==> config.mk <==
export PLATFORM = asap7
export DESIGN_NAME = bcd_to_bin_serial
export DESIGN_NICKNAME = d
export VERILOG_FILES = /design/src/rtl/bcd_to_bin_serial.sv
export SDC_FILE = /design/constraint.sdc
export NUM_CORES = 1
export LEC_CHECK = 0
export BUFFER_PORTS_ARGS = -buffer_cell BUFx2_ASAP7_75t_R
export CAP_MARGIN = 10
export CORE_MARGIN = 2.5
export CORE_UTILIZATION = 45
export CORNER = TC
export CTS_BUF_LIST = BUFx16f_ASAP7_75t_R
export CTS_CLUSTER_DIAMETER = 20
export DETAILED_ROUTE_END_ITERATION = 8
export PLACE_DENSITY = 0.64
export SETUP_SLACK_MARGIN = 50.0
export SLEW_MARGIN = 10
export SYNTH_ARGS = -nofsm -noshare
export SYNTH_HDL_FRONTEND = slang
export SYNTH_SLANG_ARGS = --single-unit
==> constraint.sdc <==
# times in ps, capacitances in fF
create_clock -name clk_i -period 340 [get_ports clk_i]
set_input_delay 51 -clock clk_i [delete_from_list [all_inputs] [get_ports clk_i]]
set_output_delay 51 -clock clk_i [all_outputs]
set_load 0.5 [all_outputs]
==> src/rtl/bcd_to_bin_serial.sv <==
// Serial packed-BCD to binary converter using reverse double-dabble.
// Each clock in CONV shifts {bcd, bin} right one bit, then subtracts 3 from every BCD nibble
// that is >= 8. After BIN_W iterations the bin part holds the binary value.
// An input with any nibble > 9 takes the ERR path and reports err with bin_out = 0.
//
// Ports:
//   clk_i      system clock, rising edge
//   rst_ni     asynchronous active-low reset
//   start_i    request conversion of bcd_in_i (ignored while busy_o)
//   bcd_in_i   packed BCD, [3:0] is the least significant digit
//   busy_o     conversion in progress
//   done_o     one-cycle pulse when bin_out_o / err_o are updated
//   bin_out_o  converted value, held until the next done
//   err_o      last accepted input had an illegal nibble, held until the next done
module bcd_to_bin_serial #(
   parameter int unsigned DIGITS = 4,
   parameter int unsigned BIN_W  = 14
) (
   input  logic                  clk_i,
   input  logic                  rst_ni,
   input  logic                  start_i,
   input  logic [4*DIGITS-1:0]   bcd_in_i,
   output logic                  busy_o,
   output logic                  done_o,
   output logic [BIN_W-1:0]      bin_out_o,
   output logic                  err_o
);

   localparam int unsigned BcdW  = 4 * DIGITS;
   localparam int unsigned WorkW = BcdW + BIN_W;
   localparam int unsigned CntW  = $clog2(BIN_W + 1);
   // Counter value seen on the edge that completes the final iteration.
   localparam logic [CntW-1:0] LastCnt = CntW'(BIN_W - 1);

   typedef enum logic [1:0] {
      StIdle,
      StConv,
      StErr
   } state_e;

   state_e             state_q, state_d;
   logic [WorkW-1:0]   work_q, work_d;
   logic [CntW-1:0]    cnt_q, cnt_d;
   logic [BIN_W-1:0]   bin_q, bin_d;
   logic               err_q, err_d;
   logic               done_q, done_d;

   logic               bcd_bad;
   logic [WorkW-1:0]   work_iter;

   // Any nibble above 9 makes the whole input illegal.
   always_comb begin
      bcd_bad = 1'b0;
      for (int i = 0; i < DIGITS; i++) begin
         if (bcd_in_i[4*i +: 4] > 4'd9) begin
            bcd_bad = 1'b1;
         end
      end
   end

   // One reverse double-dabble step: shift right, then correct each nibble independently.
   always_comb begin
      work_iter = work_q >> 1;
      for (int i = 0; i < DIGITS; i++) begin
         if (work_iter[BIN_W + 4*i +: 4] >= 4'd8) begin
            work_iter[BIN_W + 4*i +: 4] = work_iter[BIN_W + 4*i +: 4] - 4'd3;
         end
      end
   end

   always_comb begin
      state_d = state_q;
      work_d  = work_q;
      cnt_d   = cnt_q;
      bin_d   = bin_q;
      err_d   = err_q;
      done_d  = 1'b0;
      unique case (state_q)
         StIdle: begin
            if (start_i) begin
               work_d  = {bcd_in_i, {BIN_W{1'b0}}};
               cnt_d   = '0;
               state_d = bcd_bad ? StErr : StConv;
            end
         end
         StConv: begin
            work_d = work_iter;
            cnt_d  = cnt_q + 1'b1;
            if (cnt_q == LastCnt) begin
               bin_d   = work_iter[BIN_W-1:0];
               err_d   = 1'b0;
               done_d  = 1'b1;
               state_d = StIdle;
            end
         end
         StErr: begin
            bin_d   = '0;
            err_d   = 1'b1;
            done_d  = 1'b1;
            state_d = StIdle;
         end
         default: begin
            state_d = StIdle;
         end
      endcase
   end

   always_ff @(posedge clk_i or negedge rst_ni) begin
      if (!rst_ni) begin
         state_q <= StIdle;
         work_q  <= '0;
         cnt_q   <= '0;
         bin_q   <= '0;
         err_q   <= 1'b0;
         done_q  <= 1'b0;
      end else begin
         state_q <= state_d;
         work_q  <= work_d;
         cnt_q   <= cnt_d;
         bin_q   <= bin_d;
         err_q   <= err_d;
         done_q  <= done_d;
      end
   end

   assign busy_o    = (state_q != StIdle);
   assign done_o    = done_q;
   assign bin_out_o = bin_q;
   assign err_o     = err_q;

endmodule

# ---- Word level (Yosys, flattened, before mapping)
# Index checks and enable logic that the tools add are counted.
dict set report op_classes {
  addsub 5
  magnitude_cmp 8
  n_eq_ne 5
  muxes 22
  reduce_logical 7
}
# operator count
set ops {}
lappend ops {{$pmux W30 S2} 1}
lappend ops {{$mux W30} 1}
lappend ops {{$pmux W14 S2} 1}
lappend ops {{$mux W4} 5}
lappend ops {{$gt A4 B4 Y1 const B} 4}
lappend ops {{$mux W14} 1}
lappend ops {{$ge A4 B4 Y1 const B} 3}
lappend ops {{$sub A4 B2 Y4 const B} 3}
lappend ops {{$pmux W4 S2} 1}
lappend ops {{$mux W1} 6}
lappend ops {{$mux W2} 3}
lappend ops {{$reduce_and A2 Y1} 3}
lappend ops {{$reduce_bool A2 Y1} 3}
lappend ops {{$add A4 B1 Y4 const B} 1}
lappend ops {{$eq A4 B4 Y1 const B} 1}
lappend ops {{$ge A3 B4 Y1 const B} 1}
lappend ops {{$ne A2 B2 Y1 const B} 2}
lappend ops {{$pmux W1 S2} 2}
lappend ops {{$pmux W2 S2} 1}
lappend ops {{$sub A3 B2 Y4 const B} 1}
lappend ops {{$eq A2 B1 Y1 const B} 1}
lappend ops {{$eq A2 B2 Y1 const B} 1}
lappend ops {{$logic_not A2 Y1} 1}
dict set report totals {
  regBits 52
  output_inout_bits 17
  wordCells 53
}

# ---- Depth between registers and ports, before layout
# Gate-level depths: netlist of the first run.
dict set report depth {
  ltp_word 8
  ltp_mapped 7
  depth_no_buf 4
}

# ---- Worst setup path before layout of the first run
# OpenSTA, ideal clock, no wires.
dict set report synth_path {
  path_kind {register to register}
  start {register cnt_q[2]}
  end {register done_q (netlist: done_o)}
  setup_ps 23.1
  t_arrival_ps 225.7
  required_ps 316.9
  path_slack_ps 91.3
  stages_incl_launch_ff 6
  path_buffers 2
  path_cell_list {DFFASRHQNx1 OR2x2 OR5x1 BUFx6f OAI21x1 BUFx12f}
}
dict set report synth_via {
  elab_chain_cells 3
}
# item line
set synth_lines {}
lappend synth_lines {{from (decl)} 43} ;# logic [CntW-1:0] cnt_q, cnt_d;
lappend synth_lines {{from (signal assigned)} 119} ;# cnt_q <= cnt_d;
lappend synth_lines {{$eq A4 B4 Y1} 89} ;# if (cnt_q == LastCnt) begin
lappend synth_lines {{$mux W1} 89}
lappend synth_lines {{$pmux W1 S2} 78} ;# unique case (state_q)
lappend synth_lines {{via done_d} 46} ;# logic done_q, done_d;
lappend synth_lines {{to (signal assigned)} 122} ;# done_q <= done_d;
lappend synth_lines {{to (decl)} 46}
# The timed path passes the listed nets, and every way through them passes these cells.
# A chain may end at the register's enable or synchronous reset.

# ---- Final worst setup path of the first run
dict set report layout_path {
  start {register state_q[0]}
  end {output busy_o}
}
dict set report layout_via {
  elab_chain_cells 1
}
# item line
set layout_lines {}
lappend layout_lines {{from (decl)} 41} ;# state_e state_q, state_d;
lappend layout_lines {{from (signal assigned)} 110} ;# state_q <= StIdle;
lappend layout_lines {{from (signal assigned)} 117} ;# state_q <= state_d;
lappend layout_lines {{$reduce_bool A2 Y1} 126} ;# assign busy_o = (state_q != StIdle);
lappend layout_lines {{to (decl)} 23} ;# output logic busy_o,
# Every way passes these cells.

==> results of run 1 <==
-- cells by family after synthesis --
| group | Yosys count | synth area share (%) |
|---|---|---|
| buffers and inverters | 46 | 7.72 |
| other | 1 | 0.123 |
| AO/OA/AOI/OAI | 70 | 25.6 |
| AND/OR/NAND/NOR | 37 | 9.23 |
| XOR/XNOR | 7 | 3.15 |
| flip-flops | 51 | 54.2 |
-- flip-flops by register name, summed over array words and instances, names as in the netlist --
signal and flops:
bin_out_o 14, cnt_q 4, done_o 1, err_o 1, state_q 2, work_q 29
-- routing by layer --
metal	routed length (um)	GRT usage [%]	vias to the layer above	share of wire, %
M6	0	0	0	0
M2	265	9.19	1302	39
M1	-	-	858	-
M3	337	8.56	96	49
M7	0	0	-	0
M5	23	1.41	0	3.4
M4	58	1.95	22	8.5
-- synth_stat cells (all sizes together) --
cell type | n | share of area [%]
TIEHI | 1 | 0.12
OAI21 | 1 | 0.33
OR5 | 1 | 0.33
AOI21 | 4 | 1.3
XOR2 | 4 | 1.8
AND2 | 6 | 1.5
BUF | 12 | 3.5
AO221 | 3 | 1.2
OAI22 | 27 | 11
NOR2 | 3 | 0.74
AO32 | 1 | 0.33
OR3 | 5 | 1.2
OA21 | 11 | 3.1
AO21 | 7 | 1.7
OR2 | 5 | 1.2
XNOR2 | 3 | 1.3
OR4 | 2 | 0.57
AOI22 | 3 | 1.2
AND3 | 4 | 0.98
NAND2 | 11 | 2.7
OA222 | 6 | 2.9
OA211 | 5 | 1.6
INV | 34 | 4.2
DFFASRHQN | 51 | 54
AO22 | 2 | 0.74
-- stage by stage --
stage               cell area [um2]  utilization (%)  worst slack, ps  hold slack (ps)  std cells
global route                   43.4             56.7             72.8             32.0        363
detailed placement             41.6             54.3             88.9             57.5        355
CTS                            43.4             56.7             79.0             30.8        363
floorplan                      37.9                -             91.3             29.8        262
global placement               41.6             54.3             87.0             57.5        355
finish                         43.4             56.7             79.9             30.9        363
-- final timing paths --
kind	endpoint	cells after the start	start
max	busy_o	3	state_q[0]
min	work_q[29]	2	bcd_in_i[15]
max reg2reg	bin_out_o[10]	4	cnt_q[2]
min reg2reg	bin_out_o[0]	1	bin_out_o[0]
max in group asynchronous	work_q[17]	1	rst_ni
min in group asynchronous	done_o	1	rst_ni
-- critical path, delay by kind of cell, from the launching register on --
family                 cells  cell delay (ps)
flip-flops                 1               81
AND/OR/NAND/NOR            1               22
buffers and inverters      2               63
-- final cells by class --
cell class	instances	area (um2)	share of cell area (%)
sequential	51	19.3	44.5
multi-input combinational	114	13.6	31.2
timing repair buffer	41	3.08	7.09
tie	51	2.23	5.14
tap	64	1.87	4.30
clock buffer	5	1.60	3.69
inverter	34	1.52	3.49
clock inverter	3	0.233	0.537
-- power by group --
group | internal (uW) | leakage (uW) | switching (uW)
sequential | 187 | 0.00800 | 47.7
combinational | 125 | 0.0164 | 116
clock | 106 | 0.00281 | 69.6
==> impl_results.md, run 1 <==
- Status: finished clean
- RSZ-0062 raised after global routing: no
- Post-cts resize count: 0
- Slowest-stage cell, CP: DFFASRHQNx1
- Die X-Extent: 13.9 um
- Synth Cell Area: 35.7 um2
- RD Place Congestion: 0.528
- Nets@finish: 317
- IO Count: 36
- Via Count: 2278
- Tot GR Track Use: 4.33%
- Starting density of the core: 46.6%
- Peak fanout along the critical path: 10
- Core area: 76.5 um2
- TritonCTS buffer count: 5
- Data arrival time of the worst path: 209 ps
- Number of global-route vias before repair: 2193
- Max Cap Viol: 0
- Clock period minus worst slack: 260 ps
- Ys Warns: 1
- Starting DRC count in detailed routing: 24
- DRC Markers: 0
- Number of placement rows: 32
- Data required, critical path: 289 ps
- Clock tree buffer depth: 2
- Clock root cell: BUFx16f
- Critical path startpoint category: flop
- Seq/Total Area, Yosys: 54.2%
- Max Freq: 3.84 GHz
- Static Leak: 0.0272 uW
- Most frequent cells in the layout: 51 x DFFASRHQNx1, 51 x TIEHIx1, 35 x BUFx2, 33 x INVx1, 27 x OAI22x1
- 1st-pass router iterations: 3
- Final setup viols: 0
- CTS H-tree depth: 2
- # fillers: 422
- Number of port buffers: 35
- Overflow left after global routing: 0
- Routed wire length: 686 um
- Worst reg2reg setup slack: 85 ps
- WL per Instance: 1.89 um
- Syn_area_per_cell: 0.168 um2
- Worst setup EP type: output pin
- PD cells: 15000 mW/mm2
- Max VDD drop: 0.00449 V
- Post-CTS setup buffers: 0
- Hpwl dp: 504 um
- CTS tree: built
- Die footprint: 193 um2
- Cts hold-fix bufs: 0
- Endpoints failing hold: 0
- Critical Path, Cell by Cell: BUFx3, NAND2x1, BUFx2
- Reg clk slew, reported paths: 13 ps
- Setup Skew: 2.94 ps
- Kind of critical path: reg2out
- Synth Instances: 212
- Distinct cells, synth: 29
- Final setup TNS: 0 ps
- Vert. Die Dim: 13.9 um
- Syn-to-layout area delta: 21.6%
- Power Total: 651 uW
- Vias per cell: 6.28
- Critical Path Max Stage Delay: 81 ps
- Slew margin rel.: 27.8%
- Synth Register Bits: 51
- Final worst-path cycle share: 76.5%
- Fin. max-slew vios: 0
- Hold Path Class: in2reg
- Clock latency on the worst-skew pair: 41 ps
- Worst-Margin Slew: 231 ps
- Post-DRT Antenna Nets: 0
- First-pass GRT wire length: 1120 um
- CTS Sinks: 51
- Largest net degree at the start of global routing: 52
- Diodes inserted: 0
- Layout cell share with drive strength beyond 1: 30.1%
(Power assumes the default switching activity.)
==> run 2, diff against run 1 <==
--- a/config.mk
+++ b/config.mk
@@ -13,7 +13,7 @@
 export CTS_BUF_LIST = BUFx16f_ASAP7_75t_R
 export CTS_CLUSTER_DIAMETER = 20
 export DETAILED_ROUTE_END_ITERATION = 8
-export PLACE_DENSITY = 0.64
+export PLACE_DENSITY = 0.67
 export SETUP_SLACK_MARGIN = 50.0
 export SLEW_MARGIN = 10
 export SYNTH_ARGS = -nofsm -noshare
==> constraint.sdc (replaced) <==
# times in ps, capacitances in fF
create_clock -name clk_i -period 230 [get_ports clk_i]
set_input_delay 34.5 -clock clk_i [delete_from_list [all_inputs] [get_ports clk_i]]
set_output_delay 34.5 -clock clk_i [all_outputs]
set_load 0.5 [all_outputs]
==> impl_results.md, run 2 (synthesized netlist as in run 1, its figures left out) <==
- RD Place Congestion: 0.542
- Data arrival time of the worst path: 191 ps
- Fin. max-slew vios: 0
- PD cells: 22700 mW/mm2
- Final setup TNS: 0 ps
- R2R depth: 3
- Clock period minus worst slack: 225 ps
- Largest register by flop count: work_q
- Routed wire length: 732 um
- Placed Cells: 367
- Static Leak: 0.0333 uW
- Max Freq: 4.44 GHz
- Critical path startpoint category: flop
- Peak fanout along the critical path: 7
- Die X-Extent: 13.9 um
- Hold Path Class: in2async
- Largest register FFs: 29
- Worst setup EP type: output pin
- TritonCTS buffer count: 5
- CTS Sinks: 51
- Slew margin rel.: 79.5%
- Kind of critical path: reg2out
- 1st-pass router iterations: 4
- Setup Skew: 2.30 ps
- Number of placement rows: 32
- Vias per cell: 6.34
- Final setup viols: 0
- Endpoints failing hold: 0
- Overflow left after global routing: 0
- Hpwl dp: 518 um
- Starting DRC count in detailed routing: 78
- Data required, critical path: 196 ps
- Clock latency on the worst-skew pair: 41 ps
- WL per Instance: 1.88 um
- Layout cell share with drive strength beyond 1: 38.3%
- Tot GR Track Use: 4.52%
- Most frequent cells in the layout: 51 x DFFASRHQNx1, 51 x TIEHIx1, 35 x BUFx2, 32 x INVx1, 27 x OAI22x1
- CTS H-tree depth: 2
- Max Cap Viol: 0
- Starting density of the core: 46.6%
- Final worst-path cycle share: 97.9%
- Largest net degree at the start of global routing: 38
- Max VDD drop: 0.00623 V
- M3 wire length: 350 um
- DRC Markers: 0
- Reg clk slew, reported paths: 12 ps
- Final Non-Filler Cells: 390
- R2r endpoint: bin_out_o[10]
- R2r startpoint: state_q[0]
- Number of port buffers: 35
- Worst reg2reg setup slack: 5 ps
- Vert. Die Dim: 13.9 um
- Diodes inserted: 0
- Via Count: 2474
- Status: finished clean
- Wl on M2: 272 um
- RSZ-0062 raised after global routing: yes
- Setup crit start: state_q[0]
- # fillers: 401
- Post-DRT Antenna Nets: 0
- Worst-Margin Slew: 65.5 ps
- Nets@finish: 344
- Core area: 76.5 um2
- First-pass GRT wire length: 1160 um
- Clock tree buffer depth: 2
- IO Count: 36
- Number of global-route vias before repair: 2230
- Syn-to-layout area delta: 32.2%
- Die footprint: 193 um2
- CP endpoint: busy_o
- CTS tree: built
- Routed M4 length: 66 um
- Clock root cell: BUFx16f
run 2: changes by cell type in the layout (fill, tap and decap cells not counted), sizes merged:
cell,before,now
BUF,46,73
run 2: per-stage QoR:
stage	utilization [%]	cell area [um2]	power [uW]	hold WS [ps]	worst slack (ps)
after detailed placement	56.4	43.1	751	44.2	2.26
after CTS	59.6	45.6	1030	14.8	5.17
after global routing	61.7	47.2	1110	14.1	0.0150
final	61.7	47.2	1070	14.0	4.94
after global placement	56.4	43.1	749	43.8	3.37
after floorplan	-	38.7	697	13.3	-18.5
run 2: worst max-delay path, cell delays in order, from the launching register on:
cell and delay (ps):
DFFASRHQNx1 81, BUFx3 36, NAND2x2 13, BUFx3 18
run 2: report_power, final:
part	switching (uW)	internal, uW	leakage (uW)
combinational	213	264	0.0224
clock	103	156	0.00284
sequential	59.6	277	0.00800
run 2: final cells by class:
class | instances | area [um2] | area share, %
flip-flops and latches | 51 | 19.3 | 41.0
multi-input cells | 114 | 14.1 | 30.0
repair buffers | 68 | 6.23 | 13.2
tie cells | 51 | 2.23 | 4.73
well taps | 64 | 1.87 | 3.95
clock buffers | 5 | 1.60 | 3.40
inverters | 34 | 1.55 | 3.27
clock inverters | 3 | 0.248 | 0.525
run 2: timing repair:
item,CTS,global route
hold buffers,1,0
setup buffers,5,5
endpoints found under the setup margin,51,53
endpoints found under the hold margin,4,0
pin swaps,2,23
resized for setup,3,21
gates cloned,0,4
run 2: per-layer routing:
| metal | share of wire, % | track usage [%] | up-vias |
|---|---|---|---|
| M7 | 0 | 0 | - |
| M1 | - | - | 912 |
| M2 | 37 | 10.1 | 1403 |
| M5 | 5.9 | 2.26 | 0 |
| M3 | 48 | 8.31 | 129 |
| M6 | 0 | 0 | 0 |
| M4 | 9.0 | 1.57 | 30 |
run 2: how the worst min path moves through the flow:
stage                       from       endpoint  slack (ps)  cells after the start
floorplan                 rst_ni   bin_out_o[0]          13                      0
global placement          rst_ni         done_o          44                      1
detailed placement        rst_ni         done_o          44                      1
CTS                       rst_ni         done_o          15                      2
global route        bcd_in_i[15]     work_q[29]          14                      2
finish                    rst_ni  bin_out_o[10]          14                      2
==> run 3, diff against run 2 <==
--- a/config.mk
+++ b/config.mk
@@ -7,12 +7,14 @@
 export LEC_CHECK = 0
 export BUFFER_PORTS_ARGS = -buffer_cell BUFx2_ASAP7_75t_R
 export CAP_MARGIN = 10
+export CORE_ASPECT_RATIO = 1.75
 export CORE_MARGIN = 2.5
 export CORE_UTILIZATION = 45
 export CORNER = TC
 export CTS_BUF_LIST = BUFx16f_ASAP7_75t_R
 export CTS_CLUSTER_DIAMETER = 20
 export DETAILED_ROUTE_END_ITERATION = 8
+export GPL_ROUTABILITY_DRIVEN = 0
 export PLACE_DENSITY = 0.67
 export SETUP_SLACK_MARGIN = 50.0
 export SLEW_MARGIN = 10
==> impl_results.md, run 3 (synthesized netlist as in run 1, its figures left out) <==
- Critical Path Max Stage Delay: 80 ps
- TritonCTS buffer count: 5
- Status: finished clean
- Diodes inserted: 0
- Final setup TNS: 0 ps
- CTS Sinks: 51
- # fillers: 404
- Starting density of the core: 47.4%
- Power Total: 1060 uW
- Critical Path, Cell by Cell: BUFx6f, NAND2x2, BUFx3, BUFx3
- Largest register FFs: 29
- DRC Markers: 0
- Clock tree buffer depth: 2
- Clock root cell: BUFx16f
- Final worst-path cycle share: 99.9%
- Syn-to-layout area delta: 32.6%
- Largest net degree at the start of global routing: 37
- Routed wire length: 715 um
- Fin. max-slew vios: 0
- CTS H-tree depth: 2
- Number of port buffers: 35
- CTS tree: built
- Top delay family on crit path: flip-flops
- Most frequent CP cell: BUFx3
- 1st-pass router iterations: 3
- CP Buf/Inv Count: 3
- Reg clk slew, reported paths: 12 ps
- Post-DRT Antenna Nets: 0
- Overflow left after global routing: 0
- Max VDD drop: 0.00615 V
- Die footprint: 197 um2
- DP Worst Slack: 3.20 ps
- RSZ-0062 raised after global routing: yes
- Clock latency on the worst-skew pair: 41 ps
- Critical path startpoint category: flop
- Largest register by flop count: work_q
- Worst setup EP type: output pin
- Max Cap Viol: 0
- Worst-Margin Slew: 78.4 ps
- Peak fanout along the critical path: 6
- Area taken by flip-flops and latches: 19.3 um2
- Nets@finish: 342
- PD cells: 22500 mW/mm2
- Endpoints failing hold: 0
- Static Leak: 0.0327 uW
- Post-DP Area: 43.9 um2
- WL per Instance: 1.75 um
- Slew margin rel.: 75.5%
- IO Count: 36
- Starting DRC count in detailed routing: 120
- Slowest-stage cell, CP: DFFASRHQNx1
- Vert. Die Dim: 16.8 um
- Data arrival time of the worst path: 195 ps
- Die X-Extent: 11.7 um
- Max Freq: 4.35 GHz
- Tot GR Track Use: 4.48%
- Final setup viols: 0
- Hold Path Class: in2async
- Data required, critical path: 196 ps
- Number of global-route vias before repair: 2368
- Core area: 75.3 um2
- Cts hold-fix bufs: 0
- Number of placement rows: 42
- Setup Skew: 2.45 ps
- Post-route cell area: 47.3 um2
- Hpwl dp: 530 um
- Via Count: 2418
- Final WS setup: 0.308 ps
- Multi-input logic area: 13.9 um2
- First-pass GRT wire length: 1160 um
- Clock period minus worst slack: 230 ps
- Most frequent cells in the layout: 51 x DFFASRHQNx1, 51 x TIEHIx1, 34 x BUFx2, 31 x INVx1, 27 x OAI22x1
- Hold Slack: 1.89 ps
- Vias per cell: 5.93
- Layout cell share with drive strength beyond 1: 37.3%
- Kind of critical path: reg2out
run 3: area by class of cell:
cell class | count | area share [%]
clock buffer | 5 | 3.39
clock inverter | 3 | 0.401
inverter | 34 | 3.30
multi-input combinational | 114 | 29.3
sequential | 51 | 40.9
tap | 84 | 5.18
tie | 51 | 4.71
timing repair buffer | 66 | 12.9
run 3: worst paths after layout:
path                                    from      endpoint  slack (ps)  cells after the start
worst max-delay path              state_q[0]        busy_o         0.3                      4
worst min-delay path                  rst_ni        done_o           2                      1
worst max register to register    state_q[0]    work_q[26]           1                      5
worst min register to register  bin_out_o[5]  bin_out_o[5]          57                      1
max in group asynchronous             rst_ni  bin_out_o[5]         155                      2
min in group clk_i              bcd_in_i[15]    work_q[29]          15                      2
run 3: metrics by stage:
stage,std cells,utilization [%]
after CTS,406,62.5
after global placement,389,58.3
after detailed placement,389,58.3
final,408,62.8
after global routing,408,62.8
after floorplan,262,-
run 3: timing repair:
action	4_1_cts	5_1_grt
gates resized for setup	14	4
endpoints found under the setup margin	52	52
pin swaps	4	7
setup buffers	8	1
gates cloned	1	1
run 3: per-layer routing:
metal,GRT usage (%),wire length [um],vias up
M1,-,-,908
M2,8.53,240,1376
M3,9.66,387,113
M4,2.00,66,21
M5,1.49,21,0
M6,0,0,0
M7,0,0,-
run 3: where the power goes:
part	internal (uW)	switching, uW
logic	263	208
registers	277	61.2
clock network	154	99.4
